$ cat src/rtl/uart_pkg.sv
// Shared UART definitions: arbiter state encoding, line constants used by the
// transmitter, receiver and TX arbiter.
package uart_pkg;

    typedef enum logic [2:0] {
        IDLE      = 3'd0,
        START     = 3'd1,
        WAIT_BUSY = 3'd2,
        WAIT_DONE = 3'd3,
        GAP       = 3'd4
    } arb_state_e;

    localparam int BAUD_DIV  = 40;
    localparam int DATA_BITS = 8;

    function automatic int max_int(input int a, input int b);
        return (a > b) ? a : b;
    endfunction

endpackage

$ cat src/rtl/uart_tx_arbiter_rr_arbiter.sv
// Combinational round-robin picker: first set request strictly after rr_ptr,
// wrapping modulo N_REQ, so the last winner always has lowest priority.
module rr_arbiter #(
    parameter int N_REQ = 4,
    parameter int IDX_W = 2
) (
    input  logic [N_REQ-1:0] req,
    input  logic [IDX_W-1:0] rr_ptr,
    output logic [N_REQ-1:0] grant_oh,
    output logic [IDX_W-1:0] grant_idx,
    output logic             grant_vld
);

    // scan N_REQ positions starting one past the previous winner
    always_comb begin
        grant_oh  = '0;
        grant_idx = '0;
        grant_vld = 1'b0;
        for (int off = 1; off <= N_REQ; off++) begin
            if (!grant_vld && req[(int'(rr_ptr) + off) % N_REQ]) begin
                grant_vld = 1'b1;
                grant_idx = IDX_W'((int'(rr_ptr) + off) % N_REQ);
                grant_oh[(int'(rr_ptr) + off) % N_REQ] = 1'b1;
            end else begin
                grant_vld = grant_vld;
            end
        end
    end

endmodule

$ cat src/rtl/uart_tx_arbiter.sv
// Round-robin sharing of one UART transmitter among N_REQ byte sources:
// grant/latch, start pulse, frame supervision with timeout, post-frame gap.
module uart_tx_arbiter
    import uart_pkg::*;
#(
    parameter int N_REQ       = 4,
    parameter int IDX_W       = 2,
    parameter int TIMEOUT_CYC = 64,
    parameter int GAP_CYC     = 40
) (
    input  logic                       clk,
    input  logic                       reset_n,
    input  logic [N_REQ-1:0]           req,
    input  logic [DATA_BITS*N_REQ-1:0] req_data,
    input  logic [N_REQ-1:0]           req_parity_odd,
    output logic [N_REQ-1:0]           ack,
    output logic                       tx_start,
    output logic [DATA_BITS-1:0]       tx_data,
    output logic                       tx_parity_odd,
    input  logic                       tx_busy,
    input  logic                       tx_done,
    output logic [IDX_W-1:0]           grant_idx,
    output logic                       busy,
    output logic                       err_timeout
);

    localparam int TIMER_W = $clog2(max_int(TIMEOUT_CYC, GAP_CYC) + 1);
    localparam logic [TIMER_W-1:0] TIMEOUT_LAST = TIMER_W'(TIMEOUT_CYC - 1);
    localparam logic [TIMER_W-1:0] GAP_LAST     = TIMER_W'(GAP_CYC - 1);
    // with no gap configured a finished or abandoned frame returns straight to IDLE
    localparam arb_state_e POST_FRAME = (GAP_CYC == 0) ? IDLE : GAP;

    arb_state_e             state_q, state_d;
    logic [TIMER_W-1:0]     timer_q, timer_d;
    logic [IDX_W-1:0]       rr_ptr_q, rr_ptr_d;
    logic [DATA_BITS-1:0]   tx_data_q, tx_data_d;
    logic                   tx_parity_odd_q, tx_parity_odd_d;
    logic [IDX_W-1:0]       grant_idx_q, grant_idx_d;
    logic [N_REQ-1:0]       ack_q, ack_d;
    logic                   tx_start_q, tx_start_d;
    logic                   err_timeout_q, err_timeout_d;
    logic                   busy_q, busy_d;

    logic [N_REQ-1:0]       win_oh_s;
    logic [IDX_W-1:0]       win_idx_s;
    logic                   win_vld_s;

    rr_arbiter #(
        .N_REQ (N_REQ),
        .IDX_W (IDX_W)
    ) u_rr_arbiter (
        .req       (req),
        .rr_ptr    (rr_ptr_q),
        .grant_oh  (win_oh_s),
        .grant_idx (win_idx_s),
        .grant_vld (win_vld_s)
    );

    // next-state, latch and pulse generation
    always_comb begin
        state_d         = state_q;
        timer_d         = timer_q;
        rr_ptr_d        = rr_ptr_q;
        tx_data_d       = tx_data_q;
        tx_parity_odd_d = tx_parity_odd_q;
        grant_idx_d     = grant_idx_q;
        ack_d           = '0;
        tx_start_d      = 1'b0;
        err_timeout_d   = 1'b0;

        case (state_q)
            IDLE: begin
                if (win_vld_s) begin
                    tx_data_d       = req_data[{win_idx_s, 3'b000} +: DATA_BITS];
                    tx_parity_odd_d = req_parity_odd[win_idx_s];
                    grant_idx_d     = win_idx_s;
                    rr_ptr_d        = win_idx_s;
                    ack_d           = win_oh_s;
                    state_d         = START;
                end else begin
                    state_d = IDLE;
                end
            end
            START: begin
                tx_start_d = 1'b1;
                timer_d    = '0;
                state_d    = WAIT_BUSY;
            end
            WAIT_BUSY: begin
                if (tx_busy) begin
                    state_d = WAIT_DONE;
                end else if (tx_done) begin
                    // frame shorter than one cycle of busy: already complete
                    timer_d = '0;
                    state_d = POST_FRAME;
                end else if (timer_q == TIMEOUT_LAST) begin
                    err_timeout_d = 1'b1;
                    timer_d       = '0;
                    state_d       = POST_FRAME;
                end else begin
                    timer_d = timer_q + TIMER_W'(1);
                end
            end
            WAIT_DONE: begin
                if (tx_done) begin
                    timer_d = '0;
                    state_d = POST_FRAME;
                end else begin
                    state_d = WAIT_DONE;
                end
            end
            GAP: begin
                if (timer_q == GAP_LAST) begin
                    state_d = IDLE;
                end else begin
                    timer_d = timer_q + TIMER_W'(1);
                end
            end
            default: begin
                state_d = IDLE;
                timer_d = '0;
            end
        endcase

        busy_d = (state_d != IDLE);
    end

    // state and output registers
    always_ff @(posedge clk or negedge reset_n) begin
        if (!reset_n) begin
            state_q         <= IDLE;
            timer_q         <= '0;
            rr_ptr_q        <= IDX_W'(N_REQ - 1);
            tx_data_q       <= 8'h00;
            tx_parity_odd_q <= 1'b0;
            grant_idx_q     <= '0;
            ack_q           <= '0;
            tx_start_q      <= 1'b0;
            err_timeout_q   <= 1'b0;
            busy_q          <= 1'b0;
        end else begin
            state_q         <= state_d;
            timer_q         <= timer_d;
            rr_ptr_q        <= rr_ptr_d;
            tx_data_q       <= tx_data_d;
            tx_parity_odd_q <= tx_parity_odd_d;
            grant_idx_q     <= grant_idx_d;
            ack_q           <= ack_d;
            tx_start_q      <= tx_start_d;
            err_timeout_q   <= err_timeout_d;
            busy_q          <= busy_d;
        end
    end

    assign ack           = ack_q;
    assign tx_start      = tx_start_q;
    assign tx_data       = tx_data_q;
    assign tx_parity_odd = tx_parity_odd_q;
    assign grant_idx     = grant_idx_q;
    assign busy          = busy_q;
    assign err_timeout   = err_timeout_q;

endmodule

$ cat config.mk
export PLATFORM = asap7
export DESIGN_NAME = uart_tx_arbiter
export DESIGN_NICKNAME = d
export VERILOG_FILES = /design/src/rtl/uart_pkg.sv /design/src/rtl/uart_tx_arbiter_rr_arbiter.sv /design/src/rtl/uart_tx_arbiter.sv
export SDC_FILE = /design/constraint.sdc
export NUM_CORES = 1
export LEC_CHECK = 0
export ABC_AREA = 1
export BUFFER_PORTS_ARGS = -buffer_cell BUFx4_ASAP7_75t_R
export CORE_MARGIN = 1.5
export CORE_UTILIZATION = 40
export CORNER = BC
export CTS_BUF_LIST = BUFx4_ASAP7_75t_R
export DETAILED_ROUTE_END_ITERATION = 6
export PLACE_DENSITY = 0.64
export RECOVER_POWER = 25
export SYNTH_ARGS = -nofsm -noshare
export SYNTH_HDL_FRONTEND = slang
export SYNTH_SLANG_ARGS = --single-unit
$ cat constraint.sdc
# times in ps, capacitances in fF
create_clock -name clk -period 568 [get_ports clk]
set_clock_uncertainty 15 [all_clocks]
set_input_delay 56.8 -clock clk [delete_from_list [all_inputs] [get_ports clk]]
set_output_delay 56.8 -clock clk [all_outputs]
set_load 0.5 [all_outputs]
; ---- Word level (Yosys, flattened, before mapping)
; Cells that the tools add are included.
[word_totals]
output_inout_bits = 18
reg_bits = 30
inputBits = 44
word_cells = 114
[op_classes]
order_cmp = 9
eq_ne = 9
bitwise = 8
n_mux = 54
reduce_logical = 18
shifts = 1
add_sub_neg = 5
[op_table]
columns = operator, count
row1 = 7-bit two-way mux, 5
row2 = 32-bit by 6-bit indexed part select with 8-bit output, 1
row3 = 7-bit case mux with 4 select lines, 1
row4 = 4-bit two-way mux, 6
row5 = 1-bit two-way mux, 23
row6 = "3-bit by 4-bit < comparator with 1-bit output, second input constant", 4
row7 = 3-bit two-way mux, 5
row8 = 3-bit case mux with 5 select lines, 1
row9 = "7-bit by 6-bit == test with 1-bit output, second input constant", 2
row10 = "3-bit by 1-bit >= comparator with 1-bit output, second input constant", 4
row11 = 4-bit OR, 3
row12 = 1-bit binary-select mux with 2-bit select, 5
row13 = 1-bit demux with 2-bit select, 4
row14 = 2-bit two-way mux, 4
row15 = 2-bit OR reduction, 4
row16 = "7-bit by 1-bit adder with 7-bit output, second input constant", 1
row17 = 1-bit logical AND, 7
row18 = "3-bit by 2-bit == test with 1-bit output, second input constant", 2
row19 = "2-bit inequality test, second input constant", 3
row20 = "2-bit by 1-bit adder with 2-bit output, second input constant", 2
row21 = "2-bit adder, second input constant", 2
row22 = "1-bit bitwise AND, first input constant", 4
row23 = 4-bit AND reduction, 1
row24 = "3-bit by 1-bit == test with 1-bit output, second input constant", 1
row25 = 7 further kinds, 9

; ---- Longest topological paths before layout
; Gate-level depths: netlist of the first run.
[logic_depth]
depth_word = 19
depth_mapped = 14
depth_no_buf = 13

; ---- By module
; A second synthesis of the first run with hierarchy kept.
[hier_totals]
hier_cells = 297
hier_area_um2 = 37.791
[modules_own_cells]
columns = mod, n_inst, seq_area_each_um2, cells_each, area_each_um2
row1 = uart_tx_arbiter, 1, 11.372, 220, 29.160
row2 = rr_arbiter, 1, 0.000, 77, 8.631

; ---- Worst setup path before layout of the first run
; Ideal clock, no wire load.
[synth_path]
path_kind = register -> register
startpoint = register rr_ptr_q[1]
endpoint = register tx_data_q[1], in the netlist tx_data[1]
path_buffers = 2
arrival_ps = 253.6
period_less_slack_ps = 283.7
setup_slack_ps = 284.3
setup_ps = 15.1
stages_incl_launch_ff = 13
required_time_ps = 537.9
path_cell_list = DFFASRHQNx1 > BUFx6f > XOR2x2 > OAI21x1 > NAND2x2 > NOR2x2 > AOI21x1 > INVx2 > NAND2x2 > BUFx6f > AND2x4 > OAI21x1 > AOI21x1
[synth_via]
elab_chain_len = 15
elab_cells_between_ends = 32
classes_between = add/sub (4) / shift (1) / mux (20) / reduce/logical (7)
[synth_lines]
columns = item, line
row1 = from (decl), uart_tx_arbiter.sv:35  ; logic [IDX_W-1:0] rr_ptr_q, rr_ptr_d;
row2 = from (signal assigned), uart_tx_arbiter.sv:133  ; rr_ptr_q <= IDX_W'(N_REQ - 1);
row3 = from (signal assigned), uart_tx_arbiter.sv:144  ; rr_ptr_q <= rr_ptr_d;
row4 = 2-bit by 1-bit adder with 2-bit output, "uart_tx_arbiter_rr_arbiter.sv:20, uart_tx_arbiter_rr_arbiter.sv:22"
row5 = 1-bit binary-select mux with 2-bit select, uart_tx_arbiter_rr_arbiter.sv:20  ; if (!grant_vld && req[(int'(rr_ptr) + off) % N_REQ]) begin
row6 = 1-bit two-way mux (not written as such) (2 in a row), uart_tx_arbiter_rr_arbiter.sv:20
row7 = 1-bit two-way mux, uart_tx_arbiter_rr_arbiter.sv:20
row8 = 1-bit logical NOT, uart_tx_arbiter_rr_arbiter.sv:20
row9 = 1-bit logical AND, uart_tx_arbiter_rr_arbiter.sv:20
row10 = 1-bit two-way mux, uart_tx_arbiter_rr_arbiter.sv:20
row11 = 1-bit logical NOT, uart_tx_arbiter_rr_arbiter.sv:20
row12 = 1-bit logical AND, uart_tx_arbiter_rr_arbiter.sv:20
row13 = 1-bit two-way mux, uart_tx_arbiter_rr_arbiter.sv:20
row14 = 1-bit logical NOT, uart_tx_arbiter_rr_arbiter.sv:20
row15 = 1-bit logical AND, uart_tx_arbiter_rr_arbiter.sv:20
row16 = 2-bit two-way mux or 1-bit two-way mux (tied branches), uart_tx_arbiter_rr_arbiter.sv:20
row17 = 32-bit by 6-bit indexed part select with 8-bit output or 2-bit AND reduction (tied branches), -
row18 = to (signal assigned), uart_tx_arbiter.sv:145  ; tx_data_q <= tx_data_d;
row19 = to (decl), uart_tx_arbiter.sv:36  ; logic [DATA_BITS-1:0] tx_data_q, tx_data_d;
; Several ways; a longest one is shown, not always the timed one. The select of a mux whose other input is x is not followed.
; A chain may end at the register's enable or synchronous reset.

; ---- Worst setup path after layout of the first run
[layout_path]
startpoint = register rr_ptr_q[0]
endpoint = register rr_ptr_q[0]
[layout_via]
elab_chain_len = 15
elab_cells_between_ends = 31
classes_between = add/sub (4) / mux (20) / reduce/logical (7)
[layout_lines]
columns = item, line
row1 = 2-bit by 1-bit adder with 2-bit output, "uart_tx_arbiter_rr_arbiter.sv:20, uart_tx_arbiter_rr_arbiter.sv:22"
row2 = 1-bit binary-select mux with 2-bit select, uart_tx_arbiter_rr_arbiter.sv:20
row3 = 1-bit two-way mux (not written as such) (2 in a row), uart_tx_arbiter_rr_arbiter.sv:20
row4 = 1-bit two-way mux, uart_tx_arbiter_rr_arbiter.sv:20
row5 = 1-bit logical NOT, uart_tx_arbiter_rr_arbiter.sv:20
row6 = 1-bit logical AND, uart_tx_arbiter_rr_arbiter.sv:20
row7 = 1-bit two-way mux, uart_tx_arbiter_rr_arbiter.sv:20
row8 = 1-bit logical NOT, uart_tx_arbiter_rr_arbiter.sv:20
row9 = 1-bit logical AND, uart_tx_arbiter_rr_arbiter.sv:20
row10 = 1-bit two-way mux, uart_tx_arbiter_rr_arbiter.sv:20
row11 = 1-bit logical NOT, uart_tx_arbiter_rr_arbiter.sv:20
row12 = 1-bit logical AND, uart_tx_arbiter_rr_arbiter.sv:20
row13 = 1-bit two-way mux, uart_tx_arbiter_rr_arbiter.sv:20
row14 = 2-bit AND reduction (no source line), -
; Several ways; a longest one is shown, not always the timed one. The select of a mux whose other input is x is not followed.

==> impl_results.md, run 1 <==
* Setup TNS at 0 ps
* Top cell type by total area after synthesis: DFFASRHQNx1
* Cts repair resizes at 0
* Setup crit end kind: flip-flop
* First-pass iteration count of the detailed router at 3
* Initial core utilization at 41.4%
* Area grow syn2layout at 25.9%
* Distinct cells, synth at 29
* Tot GR Track Use at 5.90%
* Vias in the first global route at 2600
* Cell Area, Placed at 44.3 sq um
* Largest net degree at the start of global routing at 31
* FMAX at 2640 MHz
* Yosys top cell area share at 31.8%
* Clk Latency, worst-skew pair at 41 ps
* Mapped Cells at 304
* Post-Place Setup Slack at 194 ps
* # rows at 34
* M2 wire length at 251 microns
* I/O Buffers at 61
* Post-synthesis sequential area ratio at 31.8%
* N_diodes at 0
* Die X at 12.5 microns
* Post-synth ARST share at 100%
* Status: complete, no violations
* Hold Fails Final Rpt at 0
* Setup-failing EPs final at 0
* Initial drt markers at 19
* M4 wire length at 101 microns
* Top cells by instance count after synthesis: INVx1 (58), NOR2x1 (51), NAND2x1 (41), DFFASRHQNx1 (30), AOI21x1 (28)
* Top cells by area, synth: DFFASRHQNx1 (32%), NOR2x1 (12%), NAND2x1 (10%)
* H-tree Lvls at 2
* Final WL at 700 microns
* CTS Hold Bufs at 0
* Die Y at 12.5 microns
* Via Count at 2615
* Setup WS post-layout at 190 ps
* Hpwl dp at 586 microns
* Syn avg cell area at 0.118 sq um
* Startpoint types: flip-flop
* Clock Path Buffers at 2
* CP Cell Sequence: XOR2x2 -> OAI21x1 -> NAND2x2 -> NOR3x1 -> AOI21x1 -> INVx1 -> NOR2x1 -> AO21x1
* Final ANT Viol Nets at 0
* Die area at 155 sq um
* Share of layout cells above drive strength 1 at 24.9%
* Final Cycle Share at 66.6%
* Yosys warns at 1
* Final core occ at 52.2%
* Final non-filler cell total at 461
* Gp weighted congestion at 0.534
* First-pass GRT wire length at 1180 microns
* Worst path slowest cell: DFFASRHQNx1
* DR vias/cell at 5.67
* PwrDens at 17300 nW/um^2
* Final worst path period need at 378 ps
* RSZ-0062 raised after global routing: false
* Main synth FF type: DFFASRHQNx1
* CTS tree: built
* Core area at 86.3 sq um
* Static leakage at 0.0232 uW
* Clock Sinks at 30
* Post-DR wirelength/cell at 1.52 microns
* Total of max-cap violations at 0
* Worst Path Arrival at 391 ps
* Data required, critical path at 581 ps
* Critical Path Fanout Max at 17
* Setup bufs post-CTS at 0
* Count leader, synth: INVx1
* Final nets at 436
* WS Path Type: reg -> reg
* Design Area, Final at 45.0 sq um
* Peak supply drop at 4290 uV
* Area of the mapped netlist at 35.8 sq um
* Clock tree root buffer cell: BUFx4
* CTS Buf Count at 5
* Slew HR at 63.0%
* Worst-margin pin slew at 118 ps
* Crit-path max cell delay at 91 ps
* Synth Register Bits at 30
* Worst min path class: in -> async
* Routed M3 length at 321 microns
* Num ports at 62
* GRT overflow at 0
* DRC at 0
* # placed instances at 453
* Clk pin slew, worst setup/hold paths at 15 ps
* Slew Limit Fails at 0
-- routing by layer --
metal | global-route usage, % | part of all wire [%]
M6 | 0 | 0
M3 | 11.3 | 46
M7 | 0 | 0
M2 | 11.6 | 36
M4 | 4.37 | 14
M5 | 1.73 | 3.4
-- path summary, 6_finish.rpt --
check | from | to | slack [ps] | cells after the start
worst min-delay path | reset_n | timer_q[5]$_DFFE_PN0P_ | 15 | 1
max in group asynchronous | reset_n | rr_ptr_q[1]$_DFFE_PN1P_ | 476 | 1
worst max register to register | rr_ptr_q[0]$_DFFE_PN1P_ | rr_ptr_q[0]$_DFFE_PN1P_ | 190 | 8
worst max-delay path | rr_ptr_q[0]$_DFFE_PN1P_ | rr_ptr_q[0]$_DFFE_PN1P_ | 190 | 8
worst min register to register | timer_q[5]$_DFFE_PN0P_ | timer_q[5]$_DFFE_PN0P_ | 25 | 1
min in group clk | req_parity_odd[0] | tx_parity_odd$_DFFE_PN0P_ | 19 | 3
-- cell type report --
type	instances	area (sq um)
fillers	472	41.2
clock inverters	2	0.117
multi-input cells	204	20.8
clock buffers	6	0.612
inverters	60	2.65
flip-flops and latches	30	11.4
tie cells	30	1.31
well taps	68	1.98
repair buffers	61	6.20
-- state kept, by name, indices dropped and copies added (netlist names) --
name and cells:
tx_data 8, busy 1, tx_parity_odd 1, rr_ptr_q 2, err_timeout 1, grant_idx 2, ack 4, state_q 3
tx_start 1, timer_q 7
-- logic make-up (layout without fill, tap and decap cells) --
| logic type | count (synthesis) | after routing | synth area share, % |
|---|---|---|---|
| buffers and inverters | 69 | 129 | 9.99 |
| DFF | 30 | 30 | 31.8 |
| and+or+nand+nor | 131 | 131 | 34.8 |
| xor gates and xnor gates | 1 | 1 | 0.449 |
| other | 1 | 30 | 0.122 |
| AOI/OAI and AO/OA | 72 | 72 | 22.8 |
-- critical path, delay by kind of cell (launching register included) --
| family | cells | cell delay [ps] |
|---|---|---|
| DFF | 1 | 91 |
| and+or+nand+nor | 3 | 56 |
| xor gates and xnor gates | 1 | 52 |
| buffers and inverters | 1 | 59 |
| AOI/OAI and AO/OA | 3 | 84 |
-- cells in the final DEF (no fill, tap or decap), types with 3 or more instances in the layout --
cell type,synthesis,layout
AND2x4,4,4
OAI21x1,18,18
INVx1,58,58
NAND3x1,4,4
NAND2x1,41,41
NAND2x2,3,3
AND3x1,11,11
OA21x2,7,7
NOR3x1,3,3
DFFASRHQNx1,30,30
NOR2x1,51,51
INVx2,2,4
AOI21x1,28,28
AND2x2,8,8
BUFx4,0,66
TIEHIx1,1,30
AO21x1,12,12
-- metrics by stage --
step / total power [uW] / hold WS [ps]
after floorplan: 652 / 16.0
after global placement: 724 / 24.7
after detailed placement: 728 / 25.0
after CTS: 783 / 10.7
after global routing: 816 / 18.3
final: 776 / 15.4
-- report_power, final --
part | internal, uW | total, uW | leakage [uW] | switching (uW)
logic | 221 | 574 | 0.0193 | 353
registers | 119 | 148 | 0.00332 | 28.7
clock network | 26.3 | 54.5 | 0.000522 | 28.2
total | 367 | 776 | 0.0232 | 410
(Power assumes the default switching activity.)
==> inputs of run 2 (changes only) <==
--- a/config.mk
+++ b/config.mk
@@ -12,7 +12,7 @@
 export CORNER = BC
 export CTS_BUF_LIST = BUFx4_ASAP7_75t_R
 export DETAILED_ROUTE_END_ITERATION = 6
-export PLACE_DENSITY = 0.64
+export PLACE_DENSITY = 0.66
 export RECOVER_POWER = 25
 export SYNTH_ARGS = -nofsm -noshare
 export SYNTH_HDL_FRONTEND = slang
==> constraint.sdc (replaced) <==
# times in ps, capacitances in fF
create_clock -name clk -period 315 [get_ports clk]
set_clock_uncertainty 15 [all_clocks]
set_input_delay 31.5 -clock clk [delete_from_list [all_inputs] [get_ports clk]]
set_output_delay 31.5 -clock clk [all_outputs]
set_load 0.5 [all_outputs]
==> run 2 against run 1 <==
Compared with the run above: setup slack got worse by 170 ps; cell area increased by 4.2%; first-iteration DRC count increased to 2.6 times the previous value; wire length increased by 3.4%; critical endpoint is now tx_data[6]$_DFFE_PN0P_; final cell count increased by 4.6%; critical path type unchanged; highest routed layer unchanged; non-clock buffer count increased by 22.
==> impl_results.md, run 2 (synthesis results as in run 1) <==
* Final worst path period need at 299 ps (-79.0 ps)
* DR vias/cell at 5.71 (+0.58%)
* Tot GR Track Use at 6.10% (+0.21 points)
* Data required, critical path at 327 ps (-254 ps)
* Clock Path Buffers at 2 (unchanged)
* Worst-margin pin slew at 93.3 ps (-25.2 ps)
* Total of max-cap violations at 0 (unchanged)
* DRC at 0 (unchanged)
* Crit-path max cell delay at 48 ps (-43 ps)
* Initial core utilization at 41.4% (unchanged)
* I/O Buffers at 61 (unchanged)
* Power Internal at 723 uW (+97%)
* Final nets at 458 (+5.0%)
* Total power at 1480 uW (+91%)
* Final Cycle Share at 95.0% (+28 points)
* Num ports at 62 (unchanged)
* Max reg flops at 8 (unchanged)
* FF-to-FF setup slack at 16 ps (-174 ps)
* M3 usage at 11.7% (+0.36 points)
* M2 usage at 12.5% (+0.87 points)
* Crit path from: rr_ptr_q[0]$_DFFE_PN1P_
* Critical Path Fanout Max at 16 (-1)
* Sw Pwr at 760 uW (+85%)
* Initial drt markers at 50 (+31)
* Sw Share at 51.2% (-1.6 points)
* WS Path Type: reg -> reg
* Slew HR at 70.9% (+7.9 points)
* Post-DR wirelength/cell at 1.50 microns (-1.1%)
* GRT overflow at 0 (unchanged)
* Area grow syn2layout at 31.2%
* Final core occ at 54.4% (+2.2 points)
* Startpoint types: flip-flop
* N_diodes at 0 (unchanged)
* Die X at 12.5 microns (unchanged)
* Worst min path class: in -> reg
* H-tree Lvls at 2 (unchanged)
* First-pass iteration count of the detailed router at 2 (-1)
* PwrDens at 31600 nW/um^2 (+83%)
* Status: complete, no violations
* FMAX at 3340 MHz (+26%)
* Gp weighted congestion at 0.552 (+3.3%)
* Cts repair resizes at 0 (unchanged)
* Vias in the first global route at 2679 (+3.0%)
* Most used cell, CP: NOR2x1
* Highest-count cells in the layout ignoring fill and taps: BUFx4 (66), INVx1 (58), NOR2x1 (51)
* Slew Limit Fails at 0 (unchanged)
* Static leakage at 0.0247 uW (+6.4%)
* R2r endpoint: tx_data[6]$_DFFE_PN0P_
* Worst path slowest cell: DFFASRHQNx1
* M4 usage at 4.14% (-0.24 points)
* Reg power frac at 16.7% (-2.4 points)
* Gr busiest metal: M2
* R2R depth at 13 (+5)
* Clk Latency, worst-skew pair at 41 ps (about the same)
* Core area at 86.3 sq um (unchanged)
* Hpwl dp at 592 microns (+0.97%)
* Gate power share at 77.2% (+3.3 points)
* Final WL at 724 microns (+3.4%)
* Setup crit end kind: flip-flop
* Via Count at 2750 (+5.2%)
* Setup-failing EPs final at 0 (unchanged)
* Peak supply drop at 8400 uV (+96%)
* Final ANT Viol Nets at 0 (unchanged)
* Clock network power share at 6.1% (-0.9 points)
* CTS Buf Count at 5 (unchanged)
* Commonest non-fill, non-tap cell in the layout: BUFx4
* Share of layout cells above drive strength 1 at 28.7% (+3.8 points)
* Largest net degree at the start of global routing at 29 (-6.5%)
* Critical Path Sink: tx_data[6]$_DFFE_PN0P_
* Worst Path Arrival at 311 ps (-80 ps)
* CTS tree: built
* Clk pin slew, worst setup/hold paths at 15 ps (about the same)
* # rows at 34 (unchanged)
* Die area at 155 sq um (unchanged)
* CP Cell Sequence: BUFx6f -> AND2x2 -> NOR2x1 -> NOR2x1 -> NOR2x1 -> NAND2x1 -> AOI21x1 -> INVx2 -> NAND2x2 -> BUFx3 -> AND2x4 -> OAI21x1 -> AOI21x1
* Clock Sinks at 30 (unchanged)
* Setup TNS at 0 ps (unchanged)
* RSZ-0062 raised after global routing: false
* Die Y at 12.5 microns (unchanged)
* Clock tree root buffer cell: BUFx4
* Hold path depth at 5
* First-pass GRT wire length at 1220 microns (+3.6%)
* Hold Fails Final Rpt at 0 (unchanged)
* Worst r2r src: rr_ptr_q[0]$_DFFE_PN1P_
## run 2: cell count changes in the layout (fill, tap and decap cells not counted), sizes merged
| cell | delta |
|---|---|
| BUF | +21 |
## run 2: final cells by class
cell class / count / area [sq um]
tie: 30 / 1.31
inverter: 60 / 2.65
clock buffer: 5 / 0.510
fill: 512 / 39.4
clock inverter: 2 / 0.131
multi-input combinational: 204 / 20.8
sequential: 30 / 11.4
timing repair buffer: 83 / 8.16
tap: 68 / 1.98
## run 2: worst min-delay path by stage
stage                      startpoint                        end  slack [ps]
2_1_floorplan                 reset_n    rr_ptr_q[0]$_DFFE_PN1P_          -9
3_3_place_gp   timer_q[5]$_DFFE_PN0P_     timer_q[5]$_DFFE_PN0P_          25
3_5_place_dp   timer_q[5]$_DFFE_PN0P_     timer_q[5]$_DFFE_PN0P_          25
4_1_cts             req_parity_odd[1]  tx_parity_odd$_DFFE_PN0P_           3
5_1_grt             req_parity_odd[1]  tx_parity_odd$_DFFE_PN0P_           3
6_report            req_parity_odd[1]  tx_parity_odd$_DFFE_PN0P_           3
## run 2: per-layer routing
metal | part of all wire, % | routed length (microns)
M5 | 3.3 | 24
M2 | 37 | 267
M4 | 13 | 97
M6 | 0 | 0
M3 | 46 | 335
M7 | 0 | 0
## run 2: worst max-delay path, delay by kind of cell (launching register included)
kind | cells | cell delay [ps]
AO/OA/AOI/OAI | 3 | 35
buffers and inverters | 3 | 66
flip-flops | 1 | 48
AND/OR/NAND/NOR | 7 | 114
## run 2: stage by stage
| step | instances | setup WS (ps) | hold slack, ps | cell area, sq um |
|---|---|---|---|---|
| floorplan | 333 | 31.3 | -9.29 | 37.0 |
| global placement | 463 | 13.4 | 24.6 | 45.2 |
| detailed placement | 463 | 8.05 | 25.1 | 45.2 |
| CTS | 477 | 6.52 | 2.69 | 46.4 |
| global route | 482 | 7.45 | 2.72 | 46.9 |
| finish | 482 | 15.9 | 2.96 | 46.9 |
## run 2: power by group through the flow
stage | registers, uW | clock network (uW) | logic [uW]
finish | 248 | 90.9 | 1140
global route | 251 | 97.7 | 1210
CTS | 248 | 93.3 | 1110
detailed placement | 251 | 0 | 1100
global placement | 251 | 0 | 1100
floorplan | 246 | 0 | 929
## run 2: repair_timing
item | CTS | global route
endpoints found under the hold margin | 33 | 0
endpoints found under the setup margin | 0 | 2
hold buffers | 7 | 0
setup buffers | 0 | 5
